This run uses the IHP SG13G2 PDK with a modified .lib file. The gates' delay, capacitance and power values were changed, so the results differ from those of the original IHP SG13G2. The other PDK files (.lef, .gds, wire RC) are unchanged.

**config.mk**
```make
export PLATFORM = ihp-sg13g2
export DESIGN_NAME = net_adaptive_out_sched_flat
export DESIGN_NICKNAME = d
export VERILOG_FILES = /design/src/rtl/net_adaptive_out_sched_if.sv /design/src/rtl/net_adaptive_out_sched.sv /design/src/flat_wrapper.sv
export SDC_FILE = /design/constraint.sdc
export NUM_CORES = 1
export LEC_CHECK = 0
export BUFFER_PORTS_ARGS = -buffer_cell sg13g2_buf_2
export CAP_MARGIN = 20
export CORE_AREA = 20 20 83 86
export CTS_CLUSTER_SIZE = 6
export DETAILED_ROUTE_END_ITERATION = 7
export DIE_AREA = 0 0 103 106
export GPL_TIMING_DRIVEN = 0
export LIB_FILES = /design/modified/sg13g2_stdcell_typ_1p20V_25C.lib
export PLACE_DENSITY_LB_ADDON = 0.12
export SYNTH_ARGS = -nofsm -noshare
export SYNTH_HDL_FRONTEND = slang
export SYNTH_SLANG_ARGS = --single-unit
```
**constraint.sdc**
```tcl
create_clock -name clk -period 2.3 [get_ports clk]
set_input_delay 0.23 -clock clk [delete_from_list [all_inputs] [get_ports clk]]
set_output_delay 0.23 -clock clk [all_outputs]
set_load 0.01 [all_outputs]
```
**src/rtl/net_adaptive_out_sched_if.sv**
```systemverilog
// Request/grant and downstream channel bundle for one ring output scheduler.
// master: requesters + downstream side; slave: the scheduler itself.
interface net_adaptive_out_sched_if #(
   parameter int p_msg_nbits      = 8,
   parameter int p_num_free_nbits = 2
);
   logic [2:0]                  in_val;
   logic [2:0]                  in_domain;
   logic [3*p_msg_nbits-1:0]    in_msg;
   logic [2:0]                  in_rdy;
   logic                        out_val;
   logic                        out_domain;
   logic [p_msg_nbits-1:0]      out_msg;
   logic                        credit_return;
   logic [p_num_free_nbits-1:0] num_free;
   logic                        credit_err;

   modport master (
      output in_val, in_domain, in_msg, credit_return,
      input  in_rdy, out_val, out_domain, out_msg, num_free, credit_err
   );

   modport slave (
      input  in_val, in_domain, in_msg, credit_return,
      output in_rdy, out_val, out_domain, out_msg, num_free, credit_err
   );
endinterface

```
**src/rtl/net_adaptive_out_sched.sv**
```systemverilog
// Round-robin output-channel scheduler with credit tracking and domain bubble.
// Ports: clk, reset (sync, active-high), bus (slave side of the scheduler bundle).
module net_adaptive_out_sched #(
   parameter int p_msg_nbits      = 8,
   parameter int p_credits        = 2,
   parameter int p_num_free_nbits = 2
) (
   input logic clk,
   input logic reset,
   net_adaptive_out_sched_if.slave bus
);
   localparam int c_cnt_nbits = 3;
   localparam logic [c_cnt_nbits-1:0] c_cnt_rst = c_cnt_nbits'(p_credits);
   localparam logic [c_cnt_nbits-1:0] c_nf_max =
      c_cnt_nbits'((1 << p_num_free_nbits) - 1);

   logic [c_cnt_nbits-1:0] cnt_q, cnt_d;
   logic [1:0]             ptr_q, ptr_d;
   logic                   last_dom_q, last_dom_d;
   logic                   sent_q, sent_d;
   logic                   err_q, err_d;

   logic [1:0] p1, p2, win;
   logic       found, win_dom, grant;
   logic [p_msg_nbits-1:0] win_msg;

   // Winner selection in order (ptr+1)%3, (ptr+2)%3, ptr.
   always_comb begin
      p1    = (ptr_q == 2'd2) ? 2'd0 : ptr_q + 2'd1;
      p2    = (p1 == 2'd2) ? 2'd0 : p1 + 2'd1;
      win   = 2'd0;
      found = 1'b0;
      if (bus.in_val[p1]) begin
         win   = p1;
         found = 1'b1;
      end else if (bus.in_val[p2]) begin
         win   = p2;
         found = 1'b1;
      end else if (bus.in_val[ptr_q]) begin
         win   = ptr_q;
         found = 1'b1;
      end
   end

   always_comb begin
      win_msg = '0;
      win_dom = 1'b0;
      case (win)
         2'd0: begin
            win_msg = bus.in_msg[0*p_msg_nbits +: p_msg_nbits];
            win_dom = bus.in_domain[0];
         end
         2'd1: begin
            win_msg = bus.in_msg[1*p_msg_nbits +: p_msg_nbits];
            win_dom = bus.in_domain[1];
         end
         2'd2: begin
            win_msg = bus.in_msg[2*p_msg_nbits +: p_msg_nbits];
            win_dom = bus.in_domain[2];
         end
         default: begin
            win_msg = '0;
            win_dom = 1'b0;
         end
      endcase
   end

   // A domain switch right after a send stalls the channel for one cycle;
   // the blocked winner is not replaced by another requester.
   always_comb begin
      grant = found && !reset && (cnt_q != '0) &&
              !(sent_q && (win_dom != last_dom_q));
   end

   always_comb begin
      bus.in_rdy     = grant ? 3'(3'b001 << win) : 3'b000;
      bus.out_val    = grant;
      bus.out_msg    = grant ? win_msg : '0;
      bus.out_domain = grant ? win_dom : 1'b0;
      bus.num_free   = (cnt_q > c_nf_max) ?
                       p_num_free_nbits'(c_nf_max) :
                       p_num_free_nbits'(cnt_q);
      bus.credit_err = err_q;
   end

   always_comb begin
      ptr_d      = ptr_q;
      last_dom_d = last_dom_q;
      sent_d     = grant;
      err_d      = err_q;
      cnt_d      = cnt_q - {2'b00, grant} + {2'b00, bus.credit_return};
      if (grant) begin
         ptr_d      = win;
         last_dom_d = win_dom;
      end
      // Return into a full counter: hold at max and flag the overflow.
      if (bus.credit_return && !grant && (cnt_q == c_cnt_rst)) begin
         cnt_d = cnt_q;
         err_d = 1'b1;
      end
   end

   always_ff @(posedge clk) begin
      if (reset) begin
         cnt_q      <= c_cnt_rst;
         ptr_q      <= 2'd2;
         last_dom_q <= 1'b0;
         sent_q     <= 1'b0;
         err_q      <= 1'b0;
      end else begin
         cnt_q      <= cnt_d;
         ptr_q      <= ptr_d;
         last_dom_q <= last_dom_d;
         sent_q     <= sent_d;
         err_q      <= err_d;
      end
   end
endmodule

```
**src/flat_wrapper.sv**
```systemverilog
// flat-port wrapper written by rule: the top's interface ports become plain ports
module net_adaptive_out_sched_flat 
#(
   parameter int p_msg_nbits      = 8,
   parameter int p_credits        = 2,
   parameter int p_num_free_nbits = 2
)
  (clk, reset, bus_in_val, bus_in_domain, bus_in_msg, bus_credit_return, bus_in_rdy, bus_out_val, bus_out_domain, bus_out_msg, bus_num_free, bus_credit_err);
  net_adaptive_out_sched_if #(.p_msg_nbits(p_msg_nbits), .p_num_free_nbits(p_num_free_nbits)) bus_i ();
  input logic clk;
  input logic reset;
  input wire logic [$bits(bus_i.in_val)-1:0] bus_in_val;
  input wire logic [$bits(bus_i.in_domain)-1:0] bus_in_domain;
  input wire logic [$bits(bus_i.in_msg)-1:0] bus_in_msg;
  input wire logic [$bits(bus_i.credit_return)-1:0] bus_credit_return;
  output wire logic [$bits(bus_i.in_rdy)-1:0] bus_in_rdy;
  output wire logic [$bits(bus_i.out_val)-1:0] bus_out_val;
  output wire logic [$bits(bus_i.out_domain)-1:0] bus_out_domain;
  output wire logic [$bits(bus_i.out_msg)-1:0] bus_out_msg;
  output wire logic [$bits(bus_i.num_free)-1:0] bus_num_free;
  output wire logic [$bits(bus_i.credit_err)-1:0] bus_credit_err;
  assign bus_i.in_val = bus_in_val;
  assign bus_i.in_domain = bus_in_domain;
  assign bus_i.in_msg = bus_in_msg;
  assign bus_i.credit_return = bus_credit_return;
  assign bus_in_rdy = bus_i.in_rdy;
  assign bus_out_val = bus_i.out_val;
  assign bus_out_domain = bus_i.out_domain;
  assign bus_out_msg = bus_i.out_msg;
  assign bus_num_free = bus_i.num_free;
  assign bus_credit_err = bus_i.credit_err;
  net_adaptive_out_sched #(.p_msg_nbits(p_msg_nbits), .p_credits(p_credits), .p_num_free_nbits(p_num_free_nbits)) u_core (.clk(clk), .reset(reset), .bus(bus_i));
endmodule
```
**ihp-sg13g2_excerpts/config.mk**
```make
# From ihp-sg13g2/config.mk (excerpt)
# The design's config.mk overrides what is set with ?=.
export DONT_USE_CELLS += \
sg13g2_lgcp_1 \
sg13g2_sighold \
sg13g2_slgcp_1 \
sg13g2_dfrbp_2
export IO_PLACER_V ?= Metal2
export IO_PLACER_H ?= Metal3
export CORE_MARGIN ?= 17.5
export PLACE_DENSITY ?= 0.65
export MIN_ROUTING_LAYER    ?= Metal2
export MAX_ROUTING_LAYER    ?= Metal5
```
**ihp-sg13g2_excerpts/tech.lef**
```lef
# From ihp-sg13g2/lef/sg13g2_tech.lef (excerpt)
LAYER Metal2
  TYPE ROUTING ;
  DIRECTION VERTICAL ;
  PITCH 0.48 ;
  WIDTH 0.20 ;
END Metal2
LAYER Metal3
  TYPE ROUTING ;
  DIRECTION HORIZONTAL ;
  PITCH 0.42 ;
  WIDTH 0.20 ;
END Metal3
LAYER Metal4
  TYPE ROUTING ;
  DIRECTION VERTICAL ;
  PITCH 0.48 ;
  WIDTH 0.20 ;
END Metal4
LAYER Metal5
  TYPE ROUTING ;
  DIRECTION HORIZONTAL ;
  PITCH 0.42 ;
  WIDTH 0.20 ;
END Metal5
# From ihp-sg13g2/lef/sg13g2_stdcell.lef (excerpt)
SITE CoreSite
  CLASS CORE ;
  SIZE 0.48 BY 3.78 ;
END CoreSite
```
**ihp-sg13g2_excerpts/setRC.tcl**
```tcl
# From ihp-sg13g2/setRC.tcl (excerpt)
# kohm/um and pF/um, for estimates until the routed wires are extracted.
set_layer_rc -layer Metal2 -resistance 2.53519E-03 -capacitance 1.69121E-04
set_layer_rc -layer Metal3 -resistance 1.54329E-03 -capacitance 1.82832E-04
set_layer_rc -layer Metal4 -resistance 6.31424E-04 -capacitance 1.66454E-04
set_layer_rc -layer Metal5 -resistance 6.84051E-04 -capacitance 8.57431E-05
set_wire_rc -signal -resistance 2.07259E-03 -capacitance 1.73072E-04
set_wire_rc -clock -resistance 2.48603E-03 -capacitance 1.44812E-04
```
**ihp-sg13g2_excerpts/modified/cells.lib**
```liberty
/* Modified .lib (not the original IHP SG13G2 values) */
/* An excerpt, not the whole library; the values are the modified ones that the flow read. It holds,
   for a selection of cell families, the type with the most total area after synthesis of the first
   run. Some cells of the worst setup path after synthesis of the first run are included. Some of
   that path's arcs have their delay table, with only the index points near the path's slews and
   loads. Where several tables fit an arc's edges, the slowest sets its delay; tables that set no
   delay on this path are left out. The other tables are samples, cut to their first index points.
   Other cells, attributes and tables are omitted. */
/* /design/modified/sg13g2_stdcell_typ_1p20V_25C.lib (modified) */
library (sg13g2_stdcell_typ_1p20V_25C) {
  delay_model : table_lookup;
  capacitive_load_unit (1,pf);
  leakage_power_unit : "1pW";
  time_unit : "1ns";
  voltage_unit : "1V";
  input_threshold_pct_fall : 50;
  input_threshold_pct_rise : 50;
  nom_voltage : 1.2;
  output_threshold_pct_fall : 50;
  output_threshold_pct_rise : 50;
  slew_lower_threshold_pct_fall : 20;
  slew_lower_threshold_pct_rise : 20;
  slew_upper_threshold_pct_fall : 80;
  slew_upper_threshold_pct_rise : 80;
  power_lut_template (POWER_7x7ds1) {
    variable_1 : input_transition_time;
    variable_2 : total_output_net_capacitance;
  }
  lu_table_template (TIMING_DELAY_7x7ds1) {
    variable_1 : input_net_transition;
    variable_2 : total_output_net_capacitance;
  }
  power_lut_template (passive_POWER_7x1ds1) {
    variable_1 : input_transition_time;
  }
  cell (sg13g2_a21oi_1) {
    area : 9.072;
    cell_leakage_power : 44.646;
    pin (Y) {
      direction : "output";
      function : "!((A1*A2)+B1)";
      timing () {
        related_pin : "B1";
        timing_sense : negative_unate;
        timing_type : combinational;
        when : "(A1 * !A2)";
        cell_rise (TIMING_DELAY_7x7ds1) {
          index_1 ("0.0186, 0.0966, 0.174");
          index_2 ("0.001, 0.0234");
          values ( \
            "0.0561998, 0.22591", \
            "0.0907722, 0.270661", \
            "0.11184, 0.313338" \
          );
        }
      }
      internal_power () {
        related_pin : "B1";
        rise_power (POWER_7x7ds1) {
          index_1 ("0.0186, 0.0966, 0.174");
          index_2 ("0.001, 0.0234, 0.039");
          values ( \
            "0.00185202, 0.00222153, 0.00218744", \
            "0.00180293, 0.00201601, 0.00205567", \
            "0.0019301, 0.00195279, 0.00200193" \
          );
        }
      }
    }
    pin (A1) {
      direction : "input";
      capacitance : 0.00274267;
    }
    pin (A2) {
      direction : "input";
      capacitance : 0.00277504;
    }
    pin (B1) {
      direction : "input";
      capacitance : 0.00261924;
    }
  }
  cell (sg13g2_and2_1) {
    area : 9.072;
    cell_leakage_power : 74.3094;
    pin (X) {
      direction : "output";
      function : "(A*B)";
    }
    pin (A) {
      direction : "input";
      capacitance : 0.00211032;
    }
    pin (B) {
      direction : "input";
      capacitance : 0.00210498;
    }
  }
  cell (sg13g2_and3_1) {
    area : 12.7008;
    pin (X) {
      direction : "output";
      function : "(A*B*C)";
      timing () {
        related_pin : "C";
        timing_sense : positive_unate;
        timing_type : combinational;
        cell_rise (TIMING_DELAY_7x7ds1) {
          index_1 ("0.0186, 0.0966, 0.174");
          index_2 ("0.001, 0.0234");
          values ( \
            "0.15136, 0.262136", \
            "0.19404, 0.305776", \
            "0.224585, 0.338465" \
          );
        }
      }
    }
    pin (A) {
      direction : "input";
      capacitance : 0.00210465;
    }
    pin (B) {
      direction : "input";
      capacitance : 0.00208696;
    }
    pin (C) {
      direction : "input";
      capacitance : 0.00209366;
    }
  }
  cell (sg13g2_buf_8) {
    area : 23.5872;
    cell_leakage_power : 436.395;
    pin (X) {
      direction : "output";
      function : "A";
      timing () {
        related_pin : "A";
        timing_sense : positive_unate;
        timing_type : combinational;
        cell_rise (TIMING_DELAY_7x7ds1) {
          index_1 ("0.0186, 0.0966");
          index_2 ("0.001, 0.1872");
          values ( \
            "0.0977732, 0.225244", \
            "0.163937, 0.293466" \
          );
        }
      }
    }
    pin (A) {
      direction : "input";
      capacitance : 0.00856578;
    }
  }
  cell (sg13g2_dfrbpq_1) {
    area : 48.9888;
    cell_leakage_power : 342.046;
    pin (Q) {
      direction : "output";
      function : "IQ";
      timing () {
        related_pin : "CLK";
        timing_sense : non_unate;
        timing_type : rising_edge;
        cell_fall (TIMING_DELAY_7x7ds1) {
          index_1 ("0.0186, 0.0966");
          index_2 ("0.001, 0.0234");
          values ( \
            "0.171256, 0.232121", \
            "0.213002, 0.274007" \
          );
        }
      }
    }
    pin (CLK) {
      direction : "input";
      capacitance : 0.00249271;
      internal_power () {
        rise_power (passive_POWER_7x1ds1) {
          index_1 ("0.0186, 0.0966");
          values ( \
            "0.00762229, 0.00735574" \
          );
        }
      }
    }
    pin (D) {
      direction : "input";
      capacitance : 0.00127766;
    }
    pin (RESET_B) {
      direction : "input";
      capacitance : 0.00457799;
    }
    ff (IQ,IQN) {
      clear : "RESET_B'";
      clocked_on : "CLK";
      next_state : "D";
    }
  }
  cell (sg13g2_inv_1) {
    area : 5.4432;
    cell_leakage_power : 48.5125;
    pin (Y) {
      direction : "output";
      function : "!(A)";
      timing () {
        related_pin : "A";
        timing_sense : negative_unate;
        timing_type : combinational;
        cell_rise (TIMING_DELAY_7x7ds1) {
          index_1 ("0.0186, 0.0966, 0.174");
          index_2 ("0.001, 0.0234");
          values ( \
            "0.0310527, 0.128194", \
            "0.0601484, 0.192342", \
            "0.0746835, 0.243155" \
          );
        }
      }
    }
    pin (A) {
      direction : "input";
      capacitance : 0.00223661;
    }
  }
  cell (sg13g2_mux2_1) {
    area : 18.144;
    cell_leakage_power : 123.169;
    pin (X) {
      direction : "output";
      function : "(!S*A0)+(S*A1)";
      timing () {
        related_pin : "A0";
        timing_sense : positive_unate;
        timing_type : combinational;
        cell_rise (TIMING_DELAY_7x7ds1) {
          index_1 ("0.0186, 0.0966");
          index_2 ("0.001, 0.0234, 0.039");
          values ( \
            "0.125198, 0.23711, 0.307454", \
            "0.181476, 0.293915, 0.364412" \
          );
        }
      }
    }
    pin (A0) {
      direction : "input";
      capacitance : 0.00214102;
    }
    pin (A1) {
      direction : "input";
      capacitance : 0.00222115;
    }
    pin (S) {
      direction : "input";
      capacitance : 0.00388874;
    }
  }
  cell (sg13g2_nand2_1) {
    area : 7.2576;
    cell_leakage_power : 34.9356;
    pin (Y) {
      direction : "output";
      function : "!(A*B)";
      timing () {
        related_pin : "B";
        timing_sense : negative_unate;
        timing_type : combinational;
        cell_fall (TIMING_DELAY_7x7ds1) {
          index_1 ("0.174, 0.3294");
          index_2 ("0.001, 0.0234");
          values ( \
            "0.107258, 0.284721", \
            "0.133883, 0.359" \
          );
        }
      }
      internal_power () {
        related_pin : "B";
        rise_power (POWER_7x7ds1) {
          index_1 ("0.0186, 0.0966, 0.174");
          index_2 ("0.001, 0.0234");
          values ( \
            "0.00126598, 0.00136173", \
            "0.00116697, 0.00127338", \
            "0.00124248, 0.00123336" \
          );
        }
      }
    }
    pin (A) {
      direction : "input";
      capacitance : 0.00213559;
    }
    pin (B) {
      direction : "input";
      capacitance : 0.00220381;
    }
  }
  cell (sg13g2_nor2_1) {
    area : 7.2576;
    cell_leakage_power : 47.2664;
    pin (Y) {
      direction : "output";
      function : "!(A+B)";
      timing () {
        related_pin : "A";
        timing_sense : negative_unate;
        timing_type : combinational;
        cell_rise (TIMING_DELAY_7x7ds1) {
          index_1 ("0.0186, 0.0966");
          index_2 ("0.001, 0.0234");
          values ( \
            "0.0461427, 0.190209", \
            "0.0721717, 0.224444" \
          );
        }
      }
    }
    pin (A) {
      direction : "input";
      capacitance : 0.00240214;
    }
    pin (B) {
      direction : "input";
      capacitance : 0.00230606;
    }
  }
  cell (sg13g2_o21ai_1) {
    area : 9.072;
    cell_leakage_power : 88.648;
    pin (Y) {
      direction : "output";
      function : "!((A1+A2)*B1)";
      timing () {
        related_pin : "A1";
        timing_sense : negative_unate;
        timing_type : combinational;
        cell_rise (TIMING_DELAY_7x7ds1) {
          index_1 ("0.0186, 0.0966");
          index_2 ("0.001, 0.0234, 0.039");
          values ( \
            "0.0782046, 0.261644, 0.387251", \
            "0.111558, 0.299557, 0.425496" \
          );
        }
      }
    }
    pin (A1) {
      direction : "input";
      capacitance : 0.00337155;
    }
    pin (A2) {
      direction : "input";
      capacitance : 0.0033406;
    }
    pin (B1) {
      direction : "input";
      capacitance : 0.00320963;
    }
  }
  cell (sg13g2_or2_1) {
    area : 9.072;
    cell_leakage_power : 57.4475;
    pin (X) {
      direction : "output";
      function : "(A+B)";
      timing () {
        related_pin : "A";
        timing_sense : positive_unate;
        timing_type : combinational;
        cell_rise (TIMING_DELAY_7x7ds1) {
          index_1 ("0.0186, 0.0966, 0.174");
          index_2 ("0.001, 0.0234");
          values ( \
            "0.0614397, 0.133352", \
            "0.101948, 0.174431", \
            "0.128072, 0.201502" \
          );
        }
      }
    }
    pin (A) {
      direction : "input";
      capacitance : 0.00227125;
    }
    pin (B) {
      direction : "input";
      capacitance : 0.00211335;
    }
  }
  cell (sg13g2_tiehi) {
    area : 7.2576;
    cell_leakage_power : 36.5816;
    pin (L_HI) {
      direction : "output";
      function : "1";
    }
  }
}
```
Results with the modified .lib:
# == Cells and area after synthesis of the first run, for the excerpt's cell types ==
# synth_cells_by_type
lib_cell,count,total_area_um2
dfrbpq_1,8,391.9
a21oi_1,13,117.9
nand2_1,14,101.6
mux2_1,5,90.7
nor2_1,10,72.6
and2_1,6,54.4
or2_1,6,54.4
and3_1,3,38.1
o21ai_1,4,36.3
inv_1,6,32.7
buf_8,1,23.6
tiehi,1,7.3
types not in the excerpt (9),28,284.5
all cells,105,1306.0

# == Cell delays on the worst setup path before layout of the first run ==
# OpenSTA, ideal clock, no wires.
# synth_path_start
path_type,register to output
launch_clk_at_ns,0.0000
# synth_arcs
lib_cell,arc,edge_in_out,in_slew_ns,output_load_pF,cell_delay_ns
dfrbpq_1,CLK->Q,rise->fall,0.0000,0.0140,0.1965
o21ai_1,A1->Y,fall->rise,0.0573,0.0021,0.1042
and3_1,C->X,rise->rise,0.0717,0.0087,0.2188
buf_8,A->X,rise->rise,0.0794,0.0279,0.1680
a22oi_1,B1->Y,rise->fall,0.0526,0.0087,0.1070
a221oi_1,A1->Y,fall->rise,0.1107,0.0100,0.2804
nand2_1,B->Y,rise->fall,0.2462,0.0114,0.2126
buf_1,A->X,fall->fall,0.1485,0.0249,0.2796
a21oi_1,B1->Y,fall->rise,0.1497,0.0100,0.1835
# synth_capture
t_arrival_ns,1.7506
required_ns,2.0700
path_slack_ns,0.3194

Results with the modified .lib:
==> flow_summary.ini, run 1 <==
[sta]
max_slew.worst_pin.slew_ns = 0.285
fin_crit_sh_pct = 107
fin_crit_ns = 2.46
drv_fanout = 0
fin_tns_setup_ns = -1.47
setup_violations = 12
hold_violations = 0
finalWorstSetupSlack_ns = -0.160
slew_headroom_pct = 88.7
hold_ws_ns = 0.326
rsz0062_at_grt = yes
finClkSkew_ns = 0.000214
drv_slew = 0
fmax_mhz = 407

[cts]
cts_buffers = 3
cts.hold.buffers_added = 0
cts_tree = built
cts.htree.levels = 1
clkSinkCount = 8
clk_pin_slew_ns = 0.07
cts_root_buf = buf_2
clockBufferDepth = 2
clock_latency_ns = 0.28

[cells_and_area]
fin_nets = 220
final_cell_mix = buf_2, buf_1, nand2_1
area_delta_synth_final_pct = 67.1
final_area_sq_mm = 0.00218
layout.cells.non_filler = 185
fin_util_pct = 57.8
final_common_cell = buf_2
drive_gt1_share_pct = 38.9
antenna_cells = 0

[synthesis]
yosysWarnings = 1
synth_cell_types = 21
synth_seq_cells = 8
synth_top_area_share_pct = 30.0
synth_area_sq_mm = 0.00131
ys_seq_area_share_pct = 30.0
syn_inst = 105
postSynthAreaPerCell_sq_um = 12.4
yosysTopAreaCell = dfrbpq_1
synth_area_leaders = dfrbpq_1, a21oi_1, a22oi_1

[pwr]
powerDensity_mw_per_mm2 = 183
vdd_drop_max_v = 0.00151
p_leak_nw = 68.6

[floorplan]
die_w_microns = 103
die_y_microns = 106
core_sq_mm = 0.00377
io_pins = 49
fp-row-count = 16
die-area_sq_mm = 0.0109
taps = 0
start_util_pct = 34.6

[global_route]
grt_usage_pct = 5.29
grt_pass1_wl_microns = 6080
grt_max_degree = 9
antenna_found_initial = 0
grt_overflow = 0
grt_pass1_vias = 919

[placed_design]
hpwlAfterDp_microns = 3260
gp_congestion = 0.584
port_buffers = 48
place_area_sq_mm = 0.00183
dpl.cell_count = 165

[setup_path]
cpMaxStageDelayCell = a221oi_1
reg2regPathDepth = 9
crit_cells = 10
critPathBufInv = 4
worstPathArrival_ns = 2.23
cp_data_required_time_ns = 2.07
crit_path_cell_trace = buf_8, or2_1, o21ai_1, a22oi_1, a221oi_1, nand2_2, buf_8, buf_16, a21oi_2, buf_8
cp-end-kind = output port
path_delay_family = buffers and inverters
crit_fanout = 8
critical_path_class = flop to output port
cp_common_cell = buf_8
start_kind = flop
critPathMaxStageDelay_ns = 0.31

[hold_path]
hold_path_depth = 3
hp-class = primary input to flop

[run_status]
status = finished, violations left
violations = negative setup slack

[drt]
routed_via_density = 4.98
ant_nets = 0
firstDrtPassIters = 4
drc = 0
wl_per_cell_microns = 22.7
drt_iter0_markers = 34
num_vias = 922
drt_wl_total_microns = 4200

[flow_run]
drv_cap = 0
[per-layer routing]
layer / track usage, % / wire (microns) / up-vias
Metal5: 0 / 0 / -
Metal4: 0 / 144 / 0
Metal3: 7.24 / 1580 / 24
Metal2: 15.1 / 2480 / 380
Metal1: - / - / 518
[worst reg2reg max path, delay by kind of cell (launching register included)]
kind	cells	stage delay, ns
AO/OA/AOI/OAI	3	0.58
multiplexers	2	0.47
buffers and inverters	2	0.40
AND/OR/NAND/NOR	2	0.37
flip-flops	1	0.24
[worst paths after layout]
check	end	slack, ns	startpoint
worst max-delay path	bus_out_msg[0]	-0.16	u_core.ptr_q[0]$_SDFFE_PP0P_
worst min-delay path	u_core.cnt_q[1]$_SDFFE_PP1N_	0.33	reset
worst max register to register	u_core.cnt_q[1]$_SDFFE_PP1N_	0.11	u_core.ptr_q[0]$_SDFFE_PP0P_
worst min register to register	u_core.bus.credit_err$_SDFFE_PP0P_	0.34	u_core.bus.credit_err$_SDFFE_PP0P_
[layout make-up]
| type | count | area, sq um |
|---|---|---|
| Multi-Input combinational cell | 85 | 876 |
| Fill cell | 238 | 1590 |
| Inverter | 7 | 56.2 |
| Timing Repair Buffer | 71 | 733 |
| Clock buffer | 3 | 27.2 |
| Tie cell | 8 | 58.1 |
| Buffer | 3 | 38.1 |
| Sequential cell | 8 | 394 |
[Yosys cell counts]
cell,count
nor3_1,1
o21ai_1,4
a21oi_2,1
nand2b_1,7
tiehi,1
nor2b_1,2
or3_1,1
inv_1,6
or2_1,6
mux2_1,5
a21oi_1,13
nand2_1,14
buf_8,1
and2_1,6
buf_1,3
a22oi_1,10
dfrbpq_1,8
and3_1,3
nor2_1,10
a221oi_1,2
inv_2,1
[sequential cells by signal (all words and copies together) (netlist names)]
name and flops:
u_core.sent_q 1, u_core.cnt_q 3, u_core.ptr_q 2, u_core.bus.credit_err 1
u_core.last_dom_q 1
[cell families (layout without fill, tap and decap cells)]
family | Yosys count | after routing | synth area share, %
muxes | 5 | 5 | 6.95
and+or+nand+nor | 50 | 50 | 32.5
DFF | 8 | 8 | 30.0
AOI/OAI and AO/OA | 30 | 30 | 23.5
other | 1 | 8 | 0.556
buffers and inverters | 11 | 84 | 6.53
[where the power goes]
part           total [mW]  internal (mW)  switching (mW)
clock network      0.0422         0.0168          0.0253
logic               0.201         0.0959           0.105
registers           0.157          0.145          0.0116
total               0.400          0.258           0.142
[timing repair]
action,in CTS,in global routing
setup endpoints to repair,20,16
setup buffers,16,6
pin swaps,6,6
gates resized for setup,26,8
[per-stage QoR]
| stage | power (mW) | worst slack (ns) |
|---|---|---|
| after global placement | 0.297 | -0.257 |
| after global routing | 0.431 | -0.350 |
| after detailed placement | 0.305 | -0.829 |
| after CTS | 0.382 | -0.130 |
| after floorplan | 0.242 | 0.319 |
| final | 0.400 | -0.160 |
Power figures use the tool's default switching activity.
==> run 2: changes to the inputs <==
- CTS_CLUSTER_SIZE: 6 -> 8
- RECOVER_POWER: default -> 25
Results with the modified .lib:
==> run 2 against run 1 <==
Effect of this change: the run still ends with negative setup slack unresolved; design area shrank 0.17%; worst hold slack is the same; fmax is the same; clock power is essentially flat; total power shrank 0.23%; clock skew is the same; combinational power is essentially flat.
==> flow_summary.ini, run 2 (synthesis gave the netlist of run 1 again) <==
[drt]
drt_iter0_markers = 33
wl_per_cell_microns = 22.7
routed_via_density = 4.97
drc = 0
metal2_length_microns = 2480
num_vias = 920
ant_nets = 0
firstDrtPassIters = 4
drt_wl_total_microns = 4200
wl_metal4_microns = 144
metal3_length_microns = 1580

[hold_path]
hp-class = primary input to flop

[setup_path]
crit_fanout = 8
cp-end-kind = output port
cp_data_required_time_ns = 2.07
critical_path_class = flop to output port
start_kind = flop
worstPathArrival_ns = 2.23

[floorplan]
die-area_sq_mm = 0.0109
die_w_microns = 103
die_y_microns = 106
fp-row-count = 16
taps = 0
io_pins = 49
core_sq_mm = 0.00377
start_util_pct = 34.6

[cts]
clkSinkCount = 8
cts_buffers = 3
clock_latency_ns = 0.28
cts_tree = built
cts_root_buf = buf_2
clk_pin_slew_ns = 0.07
cts.hold.buffers_added = 0
cts.htree.levels = 1
clockBufferDepth = 2

[run_status]
status = finished, violations left
violations = negative setup slack

[pwr]
powerDensity_mw_per_mm2 = 183
p_total_uw = 399
vdd_drop_max_v = 0.00131
p_leak_nw = 68.5

[sta]
finalWorstSetupSlack_ns = -0.160
fmax_mhz = 407
fin_crit_ns = 2.46
hold_violations = 0
max_slew.worst_pin.slew_ns = 0.285
drv_slew = 0
slew_headroom_pct = 88.7
rsz0062_at_grt = yes
finClkSkew_ns = 0.000214
fin_crit_sh_pct = 107
drv_fanout = 0
setup_violations = 12

[cells_and_area]
area_delta_synth_final_pct = 66.8
fin_nets = 220
drive_gt1_share_pct = 37.8
fin_util_pct = 57.7
largest_reg_flops = 3
regMostFlops = u_core.cnt_q
layout.cells.non_filler = 185
reg.largest.list = u_core.cnt_q (3), u_core.ptr_q (2)
antenna_cells = 0
final_cell_mix = buf_2, buf_1, nand2_1
fillers = 240
final_common_cell = buf_2

[global_route]
grt_max_degree = 9
grt_pass1_vias = 919
grt_pass1_wl_microns = 6080
antenna_found_initial = 0
grt_overflow = 0
grt_usage_pct = 5.29

[placed_design]
dpl.cell_count = 165
gp_congestion = 0.584
hpwlAfterDp_microns = 3260
pre_cts_slack_ns = -0.829
port_buffers = 48

[flow_run]
drv_cap = 0
[run 2: layout make-up]
| class | count | area, sq um | share of cell area (%) |
|---|---|---|---|
| buffer | 3 | 38.1 | 1.75 |
| clock buffer | 3 | 27.2 | 1.25 |
| inverter | 7 | 56.2 | 2.58 |
| multi-input combinational | 85 | 876 | 40.2 |
| sequential | 8 | 394 | 18.1 |
| tie | 8 | 58.1 | 2.66 |
| timing repair buffer | 71 | 729 | 33.5 |
[run 2: worst max-delay path, cell delays in order, from the launching register on]
cell and delay [ns]:
dfrbpq_2 0.24, buf_8 0.14, or2_1 0.11, o21ai_1 0.07, a22oi_1 0.19, a221oi_1 0.31, nand2_2 0.22, buf_8 0.22
buf_16 0.16, a21oi_2 0.10, buf_8 0.17
[run 2: worst paths after layout]
kind | from | to | slack (ns) | cells past startpoint
max | u_core.ptr_q[0]$_SDFFE_PP0P_ | bus_out_msg[0] | -0.16 | 10
min | reset | u_core.cnt_q[1]$_SDFFE_PP1N_ | 0.33 | 3
max reg2reg | u_core.ptr_q[0]$_SDFFE_PP0P_ | u_core.cnt_q[1]$_SDFFE_PP1N_ | 0.11 | 9
min reg2reg | u_core.bus.credit_err$_SDFFE_PP0P_ | u_core.bus.credit_err$_SDFFE_PP0P_ | 0.34 | 2
[run 2: metal layers]
metal / vias to the layer above / track usage [%] / share of wire (%)
Metal5: - / 0 / 0
Metal4: 0 / 0 / 3.4
Metal3: 24 / 7.24 / 38
Metal2: 378 / 15.1 / 59
Metal1: 518 / - / -
[run 2: report_power, final]
| part | total, mW | internal, mW | switching [mW] |
|---|---|---|---|
| clock network | 0.0422 | 0.0168 | 0.0253 |
| registers | 0.157 | 0.145 | 0.0116 |
| logic | 0.200 | 0.0951 | 0.105 |
[run 2: repair_timing]
action	CTS	global route
setup endpoints to repair	20	16
gates cloned	0	0
gates resized for setup	26	8
setup buffers	16	6
pin swaps	6	6
[run 2: through the flow]
stage / area, sq um / hold WS, ns / TNS [ns]
final: 2180 / 0.326 / -1.47
after global routing: 2180 / 0.323 / -3.93
after CTS: 2080 / 0.313 / -1.29
after detailed placement: 1830 / 0.316 / -9.94
after global placement: 1790 / 0.316 / -2.31
after floorplan: 1360 / 0.292 / 0
==> run 3: changes to the inputs <==
- ABC_CLOCK_PERIOD_IN_PS: default -> 2300
- SETUP_SLACK_MARGIN: default -> 0.4
Results with the modified .lib:
==> run 3 against run 2 <==
Effect of this change: the flow still finishes with violations (negative setup slack); sequential share of layout area rose by 0.75 points; critical path depth rose by 1; critical endpoint is now u_core.cnt_q[1]$_SDFFE_PP1N_; critical path type is now flop to flop; global-route usage rose by 0.058 points; worst hold slack improved by 0.0021 ns; sequential cell count did not move; worst setup slack got worse by 0.026 ns.
==> flow_summary.ini, run 3 (synthesis gave the netlist of run 1 again) <==
[setup_path]
start_kind = flop
rrSetupSlack_ns = -0.19
critPathCapture = u_core.cnt_q[1]$_SDFFE_PP1N_
critical_path_class = flop to flop
worstSetupStartpoint = u_core.ptr_q[0]$_SDFFE_PP0P_
critPathMaxStageDelay_ns = 0.33
worstPathArrival_ns = 2.64
crit_path_cell_trace = o21ai_1, and3_1, buf_8, a22oi_1, a221oi_1, buf_1, buf_1, buf_2, and3_1, mux2_1, mux2_1
cp_data_required_time_ns = 2.46
cpMaxStageDelayCell = a221oi_1
reg2regPathDepth = 11
worstReg2RegEnd = u_core.cnt_q[1]$_SDFFE_PP1N_
cp-end-kind = flop
rr_startpoint = u_core.ptr_q[0]$_SDFFE_PP0P_
crit_fanout = 3

[drt]
metal2_length_microns = 2440
routed_via_density = 5.04
drt_wl_total_microns = 4020
ant_nets = 0
firstDrtPassIters = 4
wl_per_cell_microns = 22.1
wl_metal4_microns = 50
drc = 0
num_vias = 918
drt_iter0_markers = 28
metal3_length_microns = 1530

[cells_and_area]
reg.largest.list = u_core.cnt_q (3), u_core.ptr_q (2)
layout.cells.non_filler = 182
largest_reg_flops = 3
area_delta_synth_final_pct = 60.1
drive_gt1_share_pct = 39.6
antenna_cells = 0
regMostFlops = u_core.cnt_q
fillers = 240
final_cell_mix = buf_2, buf_1, nand2_1
fin_util_pct = 55.4
final_common_cell = buf_2
fin_nets = 216

[run_status]
status = finished, violations left
violations = negative setup slack

[cts]
cts_tree = built
cts_root_buf = buf_2
cts_buffers = 3
clkSinkCount = 8
cts.hold.buffers_added = 0
clk_pin_slew_ns = 0.07
clockBufferDepth = 2
cts.htree.levels = 1
clock_latency_ns = 0.28

[sta]
finClkSkew_ns = 0.00666
drv_fanout = 0
hold_violations = 0
max_slew.worst_pin.slew_ns = 0.302
slew_headroom_pct = 87.9
fmax_mhz = 402
fin_crit_sh_pct = 108
fin_crit_ns = 2.49
rsz0062_at_grt = yes
hold_ws_ns = 0.328
drv_slew = 0
finalWorstSetupSlack_ns = -0.186
setup_violations = 15

[placed_design]
dpl.cell_count = 165
gp_congestion = 0.572
port_buffers = 48
hpwlAfterDp_microns = 3300

[floorplan]
taps = 0
die_w_microns = 103
io_pins = 49
die-area_sq_mm = 0.0109
start_util_pct = 34.6
die_y_microns = 106
core_sq_mm = 0.00377
fp-row-count = 16

[global_route]
grt_pass1_vias = 918
grt_pass1_wl_microns = 6210
grt_usage_pct = 5.35
antenna_found_initial = 0
grt_overflow = 0
grt_max_degree = 9

[hold_path]
hp-class = primary input to flop
hold_path_depth = 3

[pwr]
vdd_drop_max_v = 0.00132
p_sw_share_pct = 35.6
p_sw_uw = 137
p_leak_nw = 70.7
comb_power_share_pct = 47.4
power_frac_seq_pct = 40.8
powerDensity_mw_per_mm2 = 184
clockPowerShare_pct = 11.8
intPower_uw = 248

[flow_run]
drv_cap = 0
## run 3: layout make-up
type                       count  area (sq um)  area share [%]
timing repair buffer          66           624            29.8
clock inverter                 1          5.44           0.260
inverter                       7          45.4            2.17
buffer                         4          61.7            2.95
multi-input combinational     85           876            41.9
tie                            8          58.1            2.78
clock buffer                   3          27.2            1.30
sequential                     8           394            18.8
## run 3: critical path: cells and delay by family, from the launching register on
kind | cells | cell delay [ns]
mux | 2 | 0.46
compound gates | 3 | 0.55
simple gates | 2 | 0.44
flops | 1 | 0.24
buf+inv | 4 | 0.68
## run 3: worst min-delay path by stage
stage,slack (ns),startpoint,end
after floorplan,0.29,reset,u_core.ptr_q[0]$_SDFFE_PP0P_
after global placement,0.32,u_core.bus.credit_err$_SDFFE_PP0P_,u_core.bus.credit_err$_SDFFE_PP0P_
after detailed placement,0.32,u_core.bus.credit_err$_SDFFE_PP0P_,u_core.bus.credit_err$_SDFFE_PP0P_
after CTS,0.32,reset,u_core.cnt_q[1]$_SDFFE_PP1N_
after global routing,0.33,reset,u_core.cnt_q[1]$_SDFFE_PP1N_
final,0.33,reset,u_core.cnt_q[1]$_SDFFE_PP1N_
## run 3: repair_timing
| item | 4_1_cts | 5_1_grt |
|---|---|---|
| resized for setup | 8 | 15 |
| setup endpoints to repair | 20 | 21 |
| pin swaps | 6 | 5 |
| setup buffers | 11 | 2 |
| hold endpoints to repair | 0 | 0 |
## run 3: per-layer routing
| layer | vias up | global-route usage, % | part of all wire, % |
|---|---|---|---|
| Metal4 | 0 | 0 | 1.2 |
| Metal1 | 514 | - | - |
| Metal3 | 12 | 7.34 | 38 |
| Metal2 | 392 | 15.3 | 61 |
| Metal5 | - | 0 | 0 |
## run 3: through the flow
stage               instance area [sq um]  worst slack (ns)  total power, mW  TNS (ns)
finish                               2090            -0.186            0.385     -2.28
CTS                                  1990           -0.0958            0.368     -1.01
floorplan                            1360             0.361            0.243         0
global route                         2090            -0.304            0.415     -4.33
global placement                     1800            -0.171            0.297     -1.54
detailed placement                   1830            -0.368            0.305     -2.54
## run 3: power by group through the flow
| stage | combinational (mW) | sequential (mW) | clock, mW |
|---|---|---|---|
| CTS | 0.164 | 0.157 | 0.0472 |
| global placement | 0.138 | 0.159 | 0 |
| floorplan | 0.0859 | 0.157 | 0 |
| global route | 0.203 | 0.159 | 0.0529 |
| finish | 0.183 | 0.157 | 0.0456 |
| detailed placement | 0.144 | 0.160 | 0 |
